[src/rtl/multicycle_control_if.sv]
// Control bus between the LEGv8 multi-cycle main controller and its datapath.
// The controller (master) consumes opcode/mem_ready and drives every datapath control.
interface multicycle_control_if;
   logic [10:0] opcode;
   logic        mem_ready;
   logic        pc_write;
   logic        pc_write_cond;
   logic [1:0]  pc_source;
   logic        ir_write;
   logic        mem_read;
   logic        mem_write;
   logic        i_or_d;
   logic        reg_write;
   logic        mem_to_reg;
   logic        alu_src_a;
   logic [1:0]  alu_src_b;
   logic [1:0]  alu_op;
   logic        instr_done;
   logic        trap;
   logic [1:0]  trap_cause;
   logic [3:0]  state;

   modport master (
      input  opcode, mem_ready,
      output pc_write, pc_write_cond, pc_source, ir_write, mem_read, mem_write,
             i_or_d, reg_write, mem_to_reg, alu_src_a, alu_src_b, alu_op,
             instr_done, trap, trap_cause, state
   );

   modport slave (
      output opcode, mem_ready,
      input  pc_write, pc_write_cond, pc_source, ir_write, mem_read, mem_write,
             i_or_d, reg_write, mem_to_reg, alu_src_a, alu_src_b, alu_op,
             instr_done, trap, trap_cause, state
   );
endinterface

[src/rtl/multicycle_control.sv]
// Multi-cycle LEGv8 main control FSM: sequences fetch/decode/execute/memory/writeback
// over a shared ALU and memory port, with a memory-wait timeout and sticky trap.
module multicycle_control #(
   parameter int MEM_TIMEOUT = 16,
   parameter int CNT_W       = 5
) (
   input  logic clk,
   input  logic reset,
   multicycle_control_if.master bus
);

   typedef enum logic [3:0] {
      FETCH    = 4'd0,
      DECODE   = 4'd1,
      MEM_ADDR = 4'd2,
      MEM_RD   = 4'd3,
      LD_WB    = 4'd4,
      MEM_WR   = 4'd5,
      R_EXEC   = 4'd6,
      R_WB     = 4'd7,
      CBZ_EXEC = 4'd8,
      B_EXEC   = 4'd9,
      TRAP     = 4'd10
   } state_e;

   localparam logic [10:0] OP_ADD  = 11'b10001011000;
   localparam logic [10:0] OP_SUB  = 11'b11001011000;
   localparam logic [10:0] OP_AND  = 11'b10001010000;
   localparam logic [10:0] OP_ORR  = 11'b10101010000;
   localparam logic [10:0] OP_LDUR = 11'b11111000010;
   localparam logic [10:0] OP_STUR = 11'b11111000000;

   localparam logic [1:0] CAUSE_ILLEGAL = 2'b01;
   localparam logic [1:0] CAUSE_TIMEOUT = 2'b10;

   state_e           state_q, state_d;
   logic [CNT_W-1:0] cnt_q, cnt_d;
   logic [1:0]       cause_q, cause_d;

   logic [CNT_W-1:0] cnt_inc;
   logic             timeout;
   logic             is_r, is_mem, is_cbz, is_b;

   assign cnt_inc = cnt_q + 1'b1;
   assign timeout = (MEM_TIMEOUT != 0) && (cnt_inc == CNT_W'(MEM_TIMEOUT));

   assign is_r   = (bus.opcode == OP_ADD) || (bus.opcode == OP_SUB) ||
                   (bus.opcode == OP_AND) || (bus.opcode == OP_ORR);
   assign is_mem = (bus.opcode == OP_LDUR) || (bus.opcode == OP_STUR);
   assign is_cbz = (bus.opcode[10:3] == 8'b10110100);
   assign is_b   = (bus.opcode[10:5] == 6'b000101);

   always_ff @(posedge clk or posedge reset) begin
      if (reset) begin
         state_q <= FETCH;
         cnt_q   <= '0;
         cause_q <= 2'b00;
      end else begin
         state_q <= state_d;
         cnt_q   <= cnt_d;
         cause_q <= cause_d;
      end
   end

   // The wait counter defaults to zero so it is cleared on entry to every memory state;
   // mem_ready is tested before the timeout so a ready on the last wait cycle still succeeds.
   always_comb begin
      state_d           = state_q;
      cnt_d             = '0;
      cause_d           = cause_q;
      bus.pc_write      = 1'b0;
      bus.pc_write_cond = 1'b0;
      bus.pc_source     = 2'b00;
      bus.ir_write      = 1'b0;
      bus.mem_read      = 1'b0;
      bus.mem_write     = 1'b0;
      bus.i_or_d        = 1'b0;
      bus.reg_write     = 1'b0;
      bus.mem_to_reg    = 1'b0;
      bus.alu_src_a     = 1'b0;
      bus.alu_src_b     = 2'b00;
      bus.alu_op        = 2'b00;
      bus.instr_done    = 1'b0;
      bus.trap          = 1'b0;

      case (state_q)
         FETCH: begin
            bus.mem_read  = 1'b1;
            bus.alu_src_b = 2'b01;
            if (bus.mem_ready) begin
               bus.ir_write = 1'b1;
               bus.pc_write = 1'b1;
               state_d      = DECODE;
            end else if (timeout) begin
               state_d = TRAP;
               cause_d = CAUSE_TIMEOUT;
            end else begin
               cnt_d = cnt_inc;
            end
         end
         DECODE: begin
            bus.alu_src_b = 2'b11;
            if (is_r)        state_d = R_EXEC;
            else if (is_mem) state_d = MEM_ADDR;
            else if (is_cbz) state_d = CBZ_EXEC;
            else if (is_b)   state_d = B_EXEC;
            else begin
               state_d = TRAP;
               cause_d = CAUSE_ILLEGAL;
            end
         end
         MEM_ADDR: begin
            bus.alu_src_a = 1'b1;
            bus.alu_src_b = 2'b10;
            state_d       = (bus.opcode == OP_LDUR) ? MEM_RD : MEM_WR;
         end
         MEM_RD: begin
            bus.mem_read = 1'b1;
            bus.i_or_d   = 1'b1;
            if (bus.mem_ready) begin
               state_d = LD_WB;
            end else if (timeout) begin
               state_d = TRAP;
               cause_d = CAUSE_TIMEOUT;
            end else begin
               cnt_d = cnt_inc;
            end
         end
         LD_WB: begin
            bus.reg_write  = 1'b1;
            bus.mem_to_reg = 1'b1;
            bus.instr_done = 1'b1;
            state_d        = FETCH;
         end
         MEM_WR: begin
            bus.mem_write = 1'b1;
            bus.i_or_d    = 1'b1;
            if (bus.mem_ready) begin
               bus.instr_done = 1'b1;
               state_d        = FETCH;
            end else if (timeout) begin
               state_d = TRAP;
               cause_d = CAUSE_TIMEOUT;
            end else begin
               cnt_d = cnt_inc;
            end
         end
         R_EXEC: begin
            bus.alu_src_a = 1'b1;
            bus.alu_op    = 2'b10;
            state_d       = R_WB;
         end
         R_WB: begin
            bus.reg_write  = 1'b1;
            bus.instr_done = 1'b1;
            state_d        = FETCH;
         end
         CBZ_EXEC: begin
            bus.alu_src_a     = 1'b1;
            bus.alu_op        = 2'b01;
            bus.pc_write_cond = 1'b1;
            bus.pc_source     = 2'b01;
            bus.instr_done    = 1'b1;
            state_d           = FETCH;
         end
         B_EXEC: begin
            bus.pc_write   = 1'b1;
            bus.pc_source  = 2'b10;
            bus.instr_done = 1'b1;
            state_d        = FETCH;
         end
         TRAP: begin
            bus.trap = 1'b1;
         end
         default: begin
            state_d = TRAP;
            cause_d = CAUSE_ILLEGAL;
         end
      endcase

      // Asynchronous reset must silence the datapath at once, not just on the next edge.
      if (reset) begin
         bus.pc_write      = 1'b0;
         bus.pc_write_cond = 1'b0;
         bus.pc_source     = 2'b00;
         bus.ir_write      = 1'b0;
         bus.mem_read      = 1'b0;
         bus.mem_write     = 1'b0;
         bus.i_or_d        = 1'b0;
         bus.reg_write     = 1'b0;
         bus.mem_to_reg    = 1'b0;
         bus.alu_src_a     = 1'b0;
         bus.alu_src_b     = 2'b00;
         bus.alu_op        = 2'b00;
         bus.instr_done    = 1'b0;
         bus.trap          = 1'b0;
      end
   end

   assign bus.state      = state_q;
   assign bus.trap_cause = cause_q;

endmodule

[src/flat_wrapper.sv]
// flat-port wrapper written by rule: the top's interface ports become plain ports
module multicycle_control_flat 
#(
   parameter int MEM_TIMEOUT = 16,
   parameter int CNT_W       = 5
)
  (clk, reset, bus_opcode, bus_mem_ready, bus_pc_write, bus_pc_write_cond, bus_pc_source, bus_ir_write, bus_mem_read, bus_mem_write, bus_i_or_d, bus_reg_write, bus_mem_to_reg, bus_alu_src_a, bus_alu_src_b, bus_alu_op, bus_instr_done, bus_trap, bus_trap_cause, bus_state);
  multicycle_control_if bus_i ();
  input  logic clk;
  input  logic reset;
  input wire logic [$bits(bus_i.opcode)-1:0] bus_opcode;
  input wire logic [$bits(bus_i.mem_ready)-1:0] bus_mem_ready;
  output wire logic [$bits(bus_i.pc_write)-1:0] bus_pc_write;
  output wire logic [$bits(bus_i.pc_write_cond)-1:0] bus_pc_write_cond;
  output wire logic [$bits(bus_i.pc_source)-1:0] bus_pc_source;
  output wire logic [$bits(bus_i.ir_write)-1:0] bus_ir_write;
  output wire logic [$bits(bus_i.mem_read)-1:0] bus_mem_read;
  output wire logic [$bits(bus_i.mem_write)-1:0] bus_mem_write;
  output wire logic [$bits(bus_i.i_or_d)-1:0] bus_i_or_d;
  output wire logic [$bits(bus_i.reg_write)-1:0] bus_reg_write;
  output wire logic [$bits(bus_i.mem_to_reg)-1:0] bus_mem_to_reg;
  output wire logic [$bits(bus_i.alu_src_a)-1:0] bus_alu_src_a;
  output wire logic [$bits(bus_i.alu_src_b)-1:0] bus_alu_src_b;
  output wire logic [$bits(bus_i.alu_op)-1:0] bus_alu_op;
  output wire logic [$bits(bus_i.instr_done)-1:0] bus_instr_done;
  output wire logic [$bits(bus_i.trap)-1:0] bus_trap;
  output wire logic [$bits(bus_i.trap_cause)-1:0] bus_trap_cause;
  output wire logic [$bits(bus_i.state)-1:0] bus_state;
  assign bus_i.opcode = bus_opcode;
  assign bus_i.mem_ready = bus_mem_ready;
  assign bus_pc_write = bus_i.pc_write;
  assign bus_pc_write_cond = bus_i.pc_write_cond;
  assign bus_pc_source = bus_i.pc_source;
  assign bus_ir_write = bus_i.ir_write;
  assign bus_mem_read = bus_i.mem_read;
  assign bus_mem_write = bus_i.mem_write;
  assign bus_i_or_d = bus_i.i_or_d;
  assign bus_reg_write = bus_i.reg_write;
  assign bus_mem_to_reg = bus_i.mem_to_reg;
  assign bus_alu_src_a = bus_i.alu_src_a;
  assign bus_alu_src_b = bus_i.alu_src_b;
  assign bus_alu_op = bus_i.alu_op;
  assign bus_instr_done = bus_i.instr_done;
  assign bus_trap = bus_i.trap;
  assign bus_trap_cause = bus_i.trap_cause;
  assign bus_state = bus_i.state;
  multicycle_control #(.MEM_TIMEOUT(MEM_TIMEOUT), .CNT_W(CNT_W)) u_core (.clk(clk), .reset(reset), .bus(bus_i));
endmodule
[config.mk]
export PLATFORM = ihp-sg13g2
export DESIGN_NAME = multicycle_control_flat
export DESIGN_NICKNAME = d
export VERILOG_FILES = /design/src/rtl/multicycle_control_if.sv /design/src/rtl/multicycle_control.sv /design/src/flat_wrapper.sv
export SDC_FILE = /design/constraint.sdc
export NUM_CORES = 1
export LEC_CHECK = 0
export ABC_AREA = 1
export BUFFER_PORTS_ARGS = -buffer_cell sg13g2_buf_2
export CORE_AREA = 18 18 81 84
export CTS_CLUSTER_DIAMETER = 50
export DETAILED_ROUTE_END_ITERATION = 10
export DIE_AREA = 0 0 99 102
export PLACE_DENSITY = 0.8
export SLEW_MARGIN = 15
export SYNTH_ARGS = -nofsm -noshare
export SYNTH_HDL_FRONTEND = slang
export SYNTH_SLANG_ARGS = --single-unit
[constraint.sdc]
create_clock -name clk -period 2.5 [get_ports clk]
set_input_delay 0.25 -clock clk [delete_from_list [all_inputs] [get_ports clk]]
set_output_delay 0.25 -clock clk [all_outputs]
set_load 0.05 [all_outputs]
==> metrics.yaml, run 1 <==
critical_path:
  critical-path-top-delay-family: "simple AND/OR/NAND/NOR gates"
  crit_type: "reg -> out"
  cp_max_fo: 7
  r2r-start: "u_core.bus.state[3]"
  crit_arrival_ps: 1110
  rr_endpoint: "u_core.cnt_q[2]"
  required_ps: 2250
  cp_slowest_cell: "dfrbpq_1"
  r2r_cells: 7
  cp-end-kind: "output port"
  crit_buf_inv: 1
  path_cells: "nor2_2 > nand2_1 > nor3_1 > or2_1 > buf_2"
  rrSetupSlack_ps: 1380
  startpoint_type: "flop"
  slowest_delay_ps: 260
cts:
  clk_path_buf_depth: 2
  clk_latency_ps: 160
  h-tree-depth: 1
  clk_pin_slew_ps: 60
  tritoncts: "built"
  cts.hold.buffers_added: 0
  cts-root-buf: "buf_2"
  clock_sinks: 11
  cts-resized-gates: 0
  numCtsBuffers: 3
  postCtsSetupBuffers: 0
logic_synthesis:
  synth_xor_area_frac: 0
  synth_cell_type_count: 24
  synthDominantCellAreaShare: 0.3187
  synth_ff_type: "dfrbpq_1"
  synth_common_cells: "nor2_1, nand2_1, inv_1"
  synth_seq_cells: 11
  synth.area.mux_share: 0
  synth_comb_area_leader: "simple AND/OR/NAND/NOR gates"
  synth_warnings: 1
  synth_most_common_cell: "nor2_1"
  synth_compound_area_frac: 0.07079
  synth_simple_gate_area_share: 0.5086
  syn_nets: 167
  syn_area_per_cell_um2: 11.05
  synth_area_um2: 1691
  synth_top_cell_by_area: "dfrbpq_1"
  synthCells: 153
  seq_area_frac_synth: 0.3187
  synth_area_leaders: "dfrbpq_1, nor2_1, nand2_1"
global_routing:
  overflow: 0
  grt_pass1_vias: 977
  track_usage: 0.04965
  grt_antenna_before_repair: 0
  grt_start_max_net_pins: 9
  grt_pass1_wl_um: 5623
timing:
  fin_crit_sh: 0.5452
  setup_viol: 0
  hold_violations: 0
  slew_violations: 0
  tns_ps: 0
  slew-limit-headroom: 0.9206
  fmax_mhz: 733.6
  drv_fanout: 0
  grt_setup_unrepaired: "no"
  finClkSkew_ps: 0.3709
  fin_crit_ps: 1363
  tightestPinTransition_ps: 199.1
placement:
  portBuffers: 36
  dp_hpwl_um: 3044
  gp_congestion: 0.5130
drt:
  drc_errors: 0
  metal3_length_um: 1408
  wl_metal4_um: 49
  ant_nets: 0
  postRouteWirelength_um: 3480
  routed-via-count: 1007
  dr.pass1.iters: 4
  first_iter_violations: 26
  routedWlPerCell_um: 18.13
  viasPerCell: 5.245
  wirelength_metal2_um: 2021
run:
  maxCapViolCount: 0
floorplanning:
  pin_count: 37
  fp-row-count: 17
  die_width_um: 99
  start_util: 0.4217
  fp.dieH_um: 102
  core_um2: 4010
  n_tap_cell: 0
  dieArea_um2: 10100
pwr:
  p_leak_uw: 0.1310
  cellPowerDensity_nw_per_um2: 445.8
  ir_worst_vdd_mv: 1.658
  power_uw: 910.8
layout:
  drive_above_1_share: 0.3021
  area_growth_pct: 20.82
  nets: 207
  antennaDiodeCount: 0
  final_util: 0.5095
worst_hold_path:
  hold_path_end: "u_core.cnt_q[0]"
  hold_class: "reg -> reg"
  worstHoldPathCells: 1
  min_from: "u_core.cnt_q[0]"
run_status:
  status: "complete, no violations"
-- worst register-to-register path, stage by stage (launching register included) --
cell	delay (ps)
dfrbpq_1	260
nor2_2	140
nand2_1	160
nand3_1	140
inv_2	50
nor2_2	90
inv_2	70
nor3_2	80
-- how the worst max path moves through the flow --
stage / endpoint / from / cells past startpoint
after floorplan: bus_pc_write / u_core.bus.state[3] / 4
after global placement: bus_reg_write / reset / 6
after detailed placement: bus_alu_op[1] / reset / 6
after CTS: bus_pc_write / u_core.bus.state[3] / 5
after global routing: bus_pc_write / u_core.bus.state[3] / 5
final: bus_pc_write / u_core.bus.state[3] / 5
-- logic make-up (layout without fill, tap and decap cells) --
family | after synthesis | after routing
AND/OR/NAND/NOR | 101 | 101
AO/OA/AOI/OAI | 12 | 12
flip-flops | 11 | 11
buffers and inverters | 29 | 68
-- report_power, final --
group | total [uW] | internal [uW] | switching, uW
registers | 350 | 314 | 36.4
logic | 503 | 147 | 356
clock network | 57.3 | 25.1 | 32.1
total | 911 | 486 | 425
-- routing by layer --
metal / global-route usage / vias up / share of wire
Metal3: 0.07432 / 12 / 0.40
Metal4: 0 / 0 / 0.014
Metal2: 0.1298 / 435 / 0.58
Metal1: - / 560 / -
Metal5: 0 / - / 0
-- sequential cells by signal (all words and copies together), names as in the netlist --
register	cells
u_core.cnt_q	5
u_core.bus.state	4
u_core.bus.trap_cause	2
-- stage by stage --
| step | setup WS, ps | cell area, um^2 | hold slack, ps | instances |
|---|---|---|---|---|
| final | 1137 | 2043 | 286.0 | 192 |
| after global routing | 1010 | 2043 | 312.0 | 192 |
| after detailed placement | 1146 | 2010 | 272.2 | 188 |
| after floorplan | 823.8 | 1691 | 256.3 | 153 |
| after CTS | 1139 | 2043 | 289.9 | 192 |
| after global placement | 1166 | 2010 | 272.2 | 188 |
-- layout make-up --
class	count	area, um^2
flip-flops and latches	11	538.9
inverters	27	157.9
clock inverters	1	5.443
fillers	253	1967
multi-input cells	113	979.8
repair buffers	37	333.9
clock buffers	3	27.22
-- cells in the final DEF, fill, tap and decap left out, drive strengths merged --
| cell type | netlist | layout |
|---|---|---|
| a21o | 1 | 1 |
| a21oi | 7 | 7 |
| a22oi | 1 | 1 |
| and3 | 1 | 1 |
| buf | 2 | 40 |
| dfrbpq | 11 | 11 |
| inv | 27 | 28 |
| nand2 | 33 | 33 |
| nand2b | 1 | 1 |
| nand3 | 13 | 13 |
| nand3b | 1 | 1 |
| nand4 | 2 | 2 |
| nor2 | 38 | 38 |
| nor2b | 5 | 5 |
| nor3 | 6 | 6 |
| o21ai | 3 | 3 |
| or2 | 1 | 1 |
Power figures use the tool's default switching activity.
==> run 2: changes to the inputs <==
- clock period: 2.5 -> 1.4 ns (I/O delays scaled with it)
==> metrics.yaml, run 2 (same netlist as run 1, synthesis figures left out) <==
layout:
  final_util: 0.5145
  largest-register: "u_core.cnt_q"
  nets: 208
  antennaDiodeCount: 0
  area_growth_pct: 22.00
  finalNonFillerCells: 193
  drive_above_1_share: 0.3161
  final_cell_mix: "buf_2, nor2_1, nand2_1, inv_1, nand3_1"
  largest_reg_flops: 5
  layout_commonest_cell: "buf_2"
timing:
  fin_crit_ps: 1206
  fmax_mhz: 829.1
  slew_violations: 0
  drv_fanout: 0
  fin_hold_ws_ps: 238.3
  slew-limit-headroom: 0.9145
  fin_crit_sh: 0.8616
  tightestPinTransition_ps: 214.3
  grt_setup_unrepaired: "no"
  setup_viol: 0
  tns_ps: 0
  finClkSkew_ps: 4.342
  hold_violations: 0
global_routing:
  grt_pass1_wl_um: 6199
  grt_antenna_before_repair: 0
  grt_start_max_net_pins: 8
  overflow: 0
  track_usage: 0.05392
  grt_pass1_vias: 1034
run_status:
  status: "complete, no violations"
critical_path:
  critical-path-top-delay-family: "buffers and inverters"
  critical_path.most_common_cell: "nor2_1"
  slowest_delay_ps: 240
  required_ps: 1260
  path_cells: "inv_2 > nor2_1 > inv_1 > nor2_1 > a21o_1 > buf_2"
  cp-end-kind: "output port"
  rrSetupSlack_ps: 320
  crit_type: "reg -> out"
  cp_slowest_cell: "dfrbpq_2"
  startpoint_type: "flop"
  cp_max_fo: 6
  crit_buf_inv: 3
  crit_arrival_ps: 1070
pwr:
  clkPwrFrac: 0.066
  switching_power_uw: 763.5
  p_sw_frac: 0.4671
  cellPowerDensity_nw_per_um2: 792.4
  comb_power_share: 0.551
  internal_power_uw: 871.0
  ir_worst_vdd_mv: 10.30
  p_leak_uw: 0.1310
  power_uw: 1635
  seqPwrFrac: 0.383
drt:
  dr.pass1.iters: 4
  ant_nets: 0
  routedWlPerCell_um: 18.89
  first_iter_violations: 61
  routed-via-count: 1027
  metal3_length_um: 1402
  wl_metal4_um: 56
  wirelength_metal2_um: 2186
  viasPerCell: 5.321
  postRouteWirelength_um: 3645
  drc_errors: 0
placement:
  portBuffers: 36
  post-place-cells: 189
  gp_congestion: 0.5193
  dp_hpwl_um: 3202
cts:
  tritoncts: "built"
  cts-resized-gates: 0
  clk_latency_ps: 160
  clk_pin_slew_ps: 70
  clk_path_buf_depth: 2
  cts.hold.buffers_added: 0
  cts-root-buf: "buf_2"
  h-tree-depth: 1
  clock_sinks: 11
  numCtsBuffers: 3
  postCtsSetupBuffers: 0
floorplanning:
  fp.dieH_um: 102
  die_width_um: 99
  core_um2: 4010
  n_tap_cell: 0
  dieArea_um2: 10100
  pin_count: 37
  start_util: 0.4217
  fp-row-count: 17
worst_hold_path:
  hold_class: "in -> reg"
run:
  maxCapViolCount: 0
[run 2: cell count changes in the layout (fill, tap and decap cells not counted)]
cell / change
dfrbpq_2: +1
nor3_1: -1
dfrbpq_1: -1
nor3_2: +1
buf_1: +1
nor2_2: +1
nor2_1: -1
[run 2: path summary, 6_finish.rpt]
kind	from	end	depth (start not counted)
max in group asynchronous	reset	u_core.cnt_q[2]	3
worst max register to register	u_core.bus.state[3]	u_core.cnt_q[2]	7
worst min register to register	u_core.cnt_q[0]	u_core.cnt_q[0]	1
worst max-delay path	u_core.bus.state[1]	bus_alu_src_a	6
worst min-delay path	bus_mem_ready	u_core.cnt_q[4]	3
min in group asynchronous	reset	u_core.bus.state[3]	3
[run 2: cell type report]
type,count,area (um^2)
Fill cell,244,1947
Timing Repair Buffer,38,341.1
Clock inverter,1,5.443
Multi-Input combinational cell,113,990.7
Inverter,27,157.9
Sequential cell,11,540.7
Clock buffer,3,27.22
[run 2: worst reg2reg max path, delay by kind of cell (launching register included)]
kind | cells | stage delay (ps)
flops | 1 | 250
buf+inv | 2 | 130
simple gates | 5 | 580
[run 2: power by group through the flow]
stage	Sequential [uW]	Clock, uW	Combinational [uW]
2_1_floorplan	735	0	562
3_3_place_gp	630	0	905
3_5_place_dp	633	0	901
4_1_cts	625	114	904
5_1_grt	639	128	989
6_report	625	109	901
[run 2: routing by layer]
| metal | vias up | GRT usage | share of wire |
|---|---|---|---|
| Metal1 | 562 | - | - |
| Metal3 | 12 | 0.07804 | 0.38 |
| Metal5 | - | 0 | 0 |
| Metal2 | 453 | 0.1443 | 0.60 |
| Metal4 | 0 | 0 | 0.015 |
[run 2: stage by stage]
stage               area, um^2  setup slack (ps)
CTS                       2061             130.7
global placement          2029             329.9
finish                    2063             193.8
global route              2063             57.37
detailed placement        2029             337.7
floorplan                 1702            -33.14
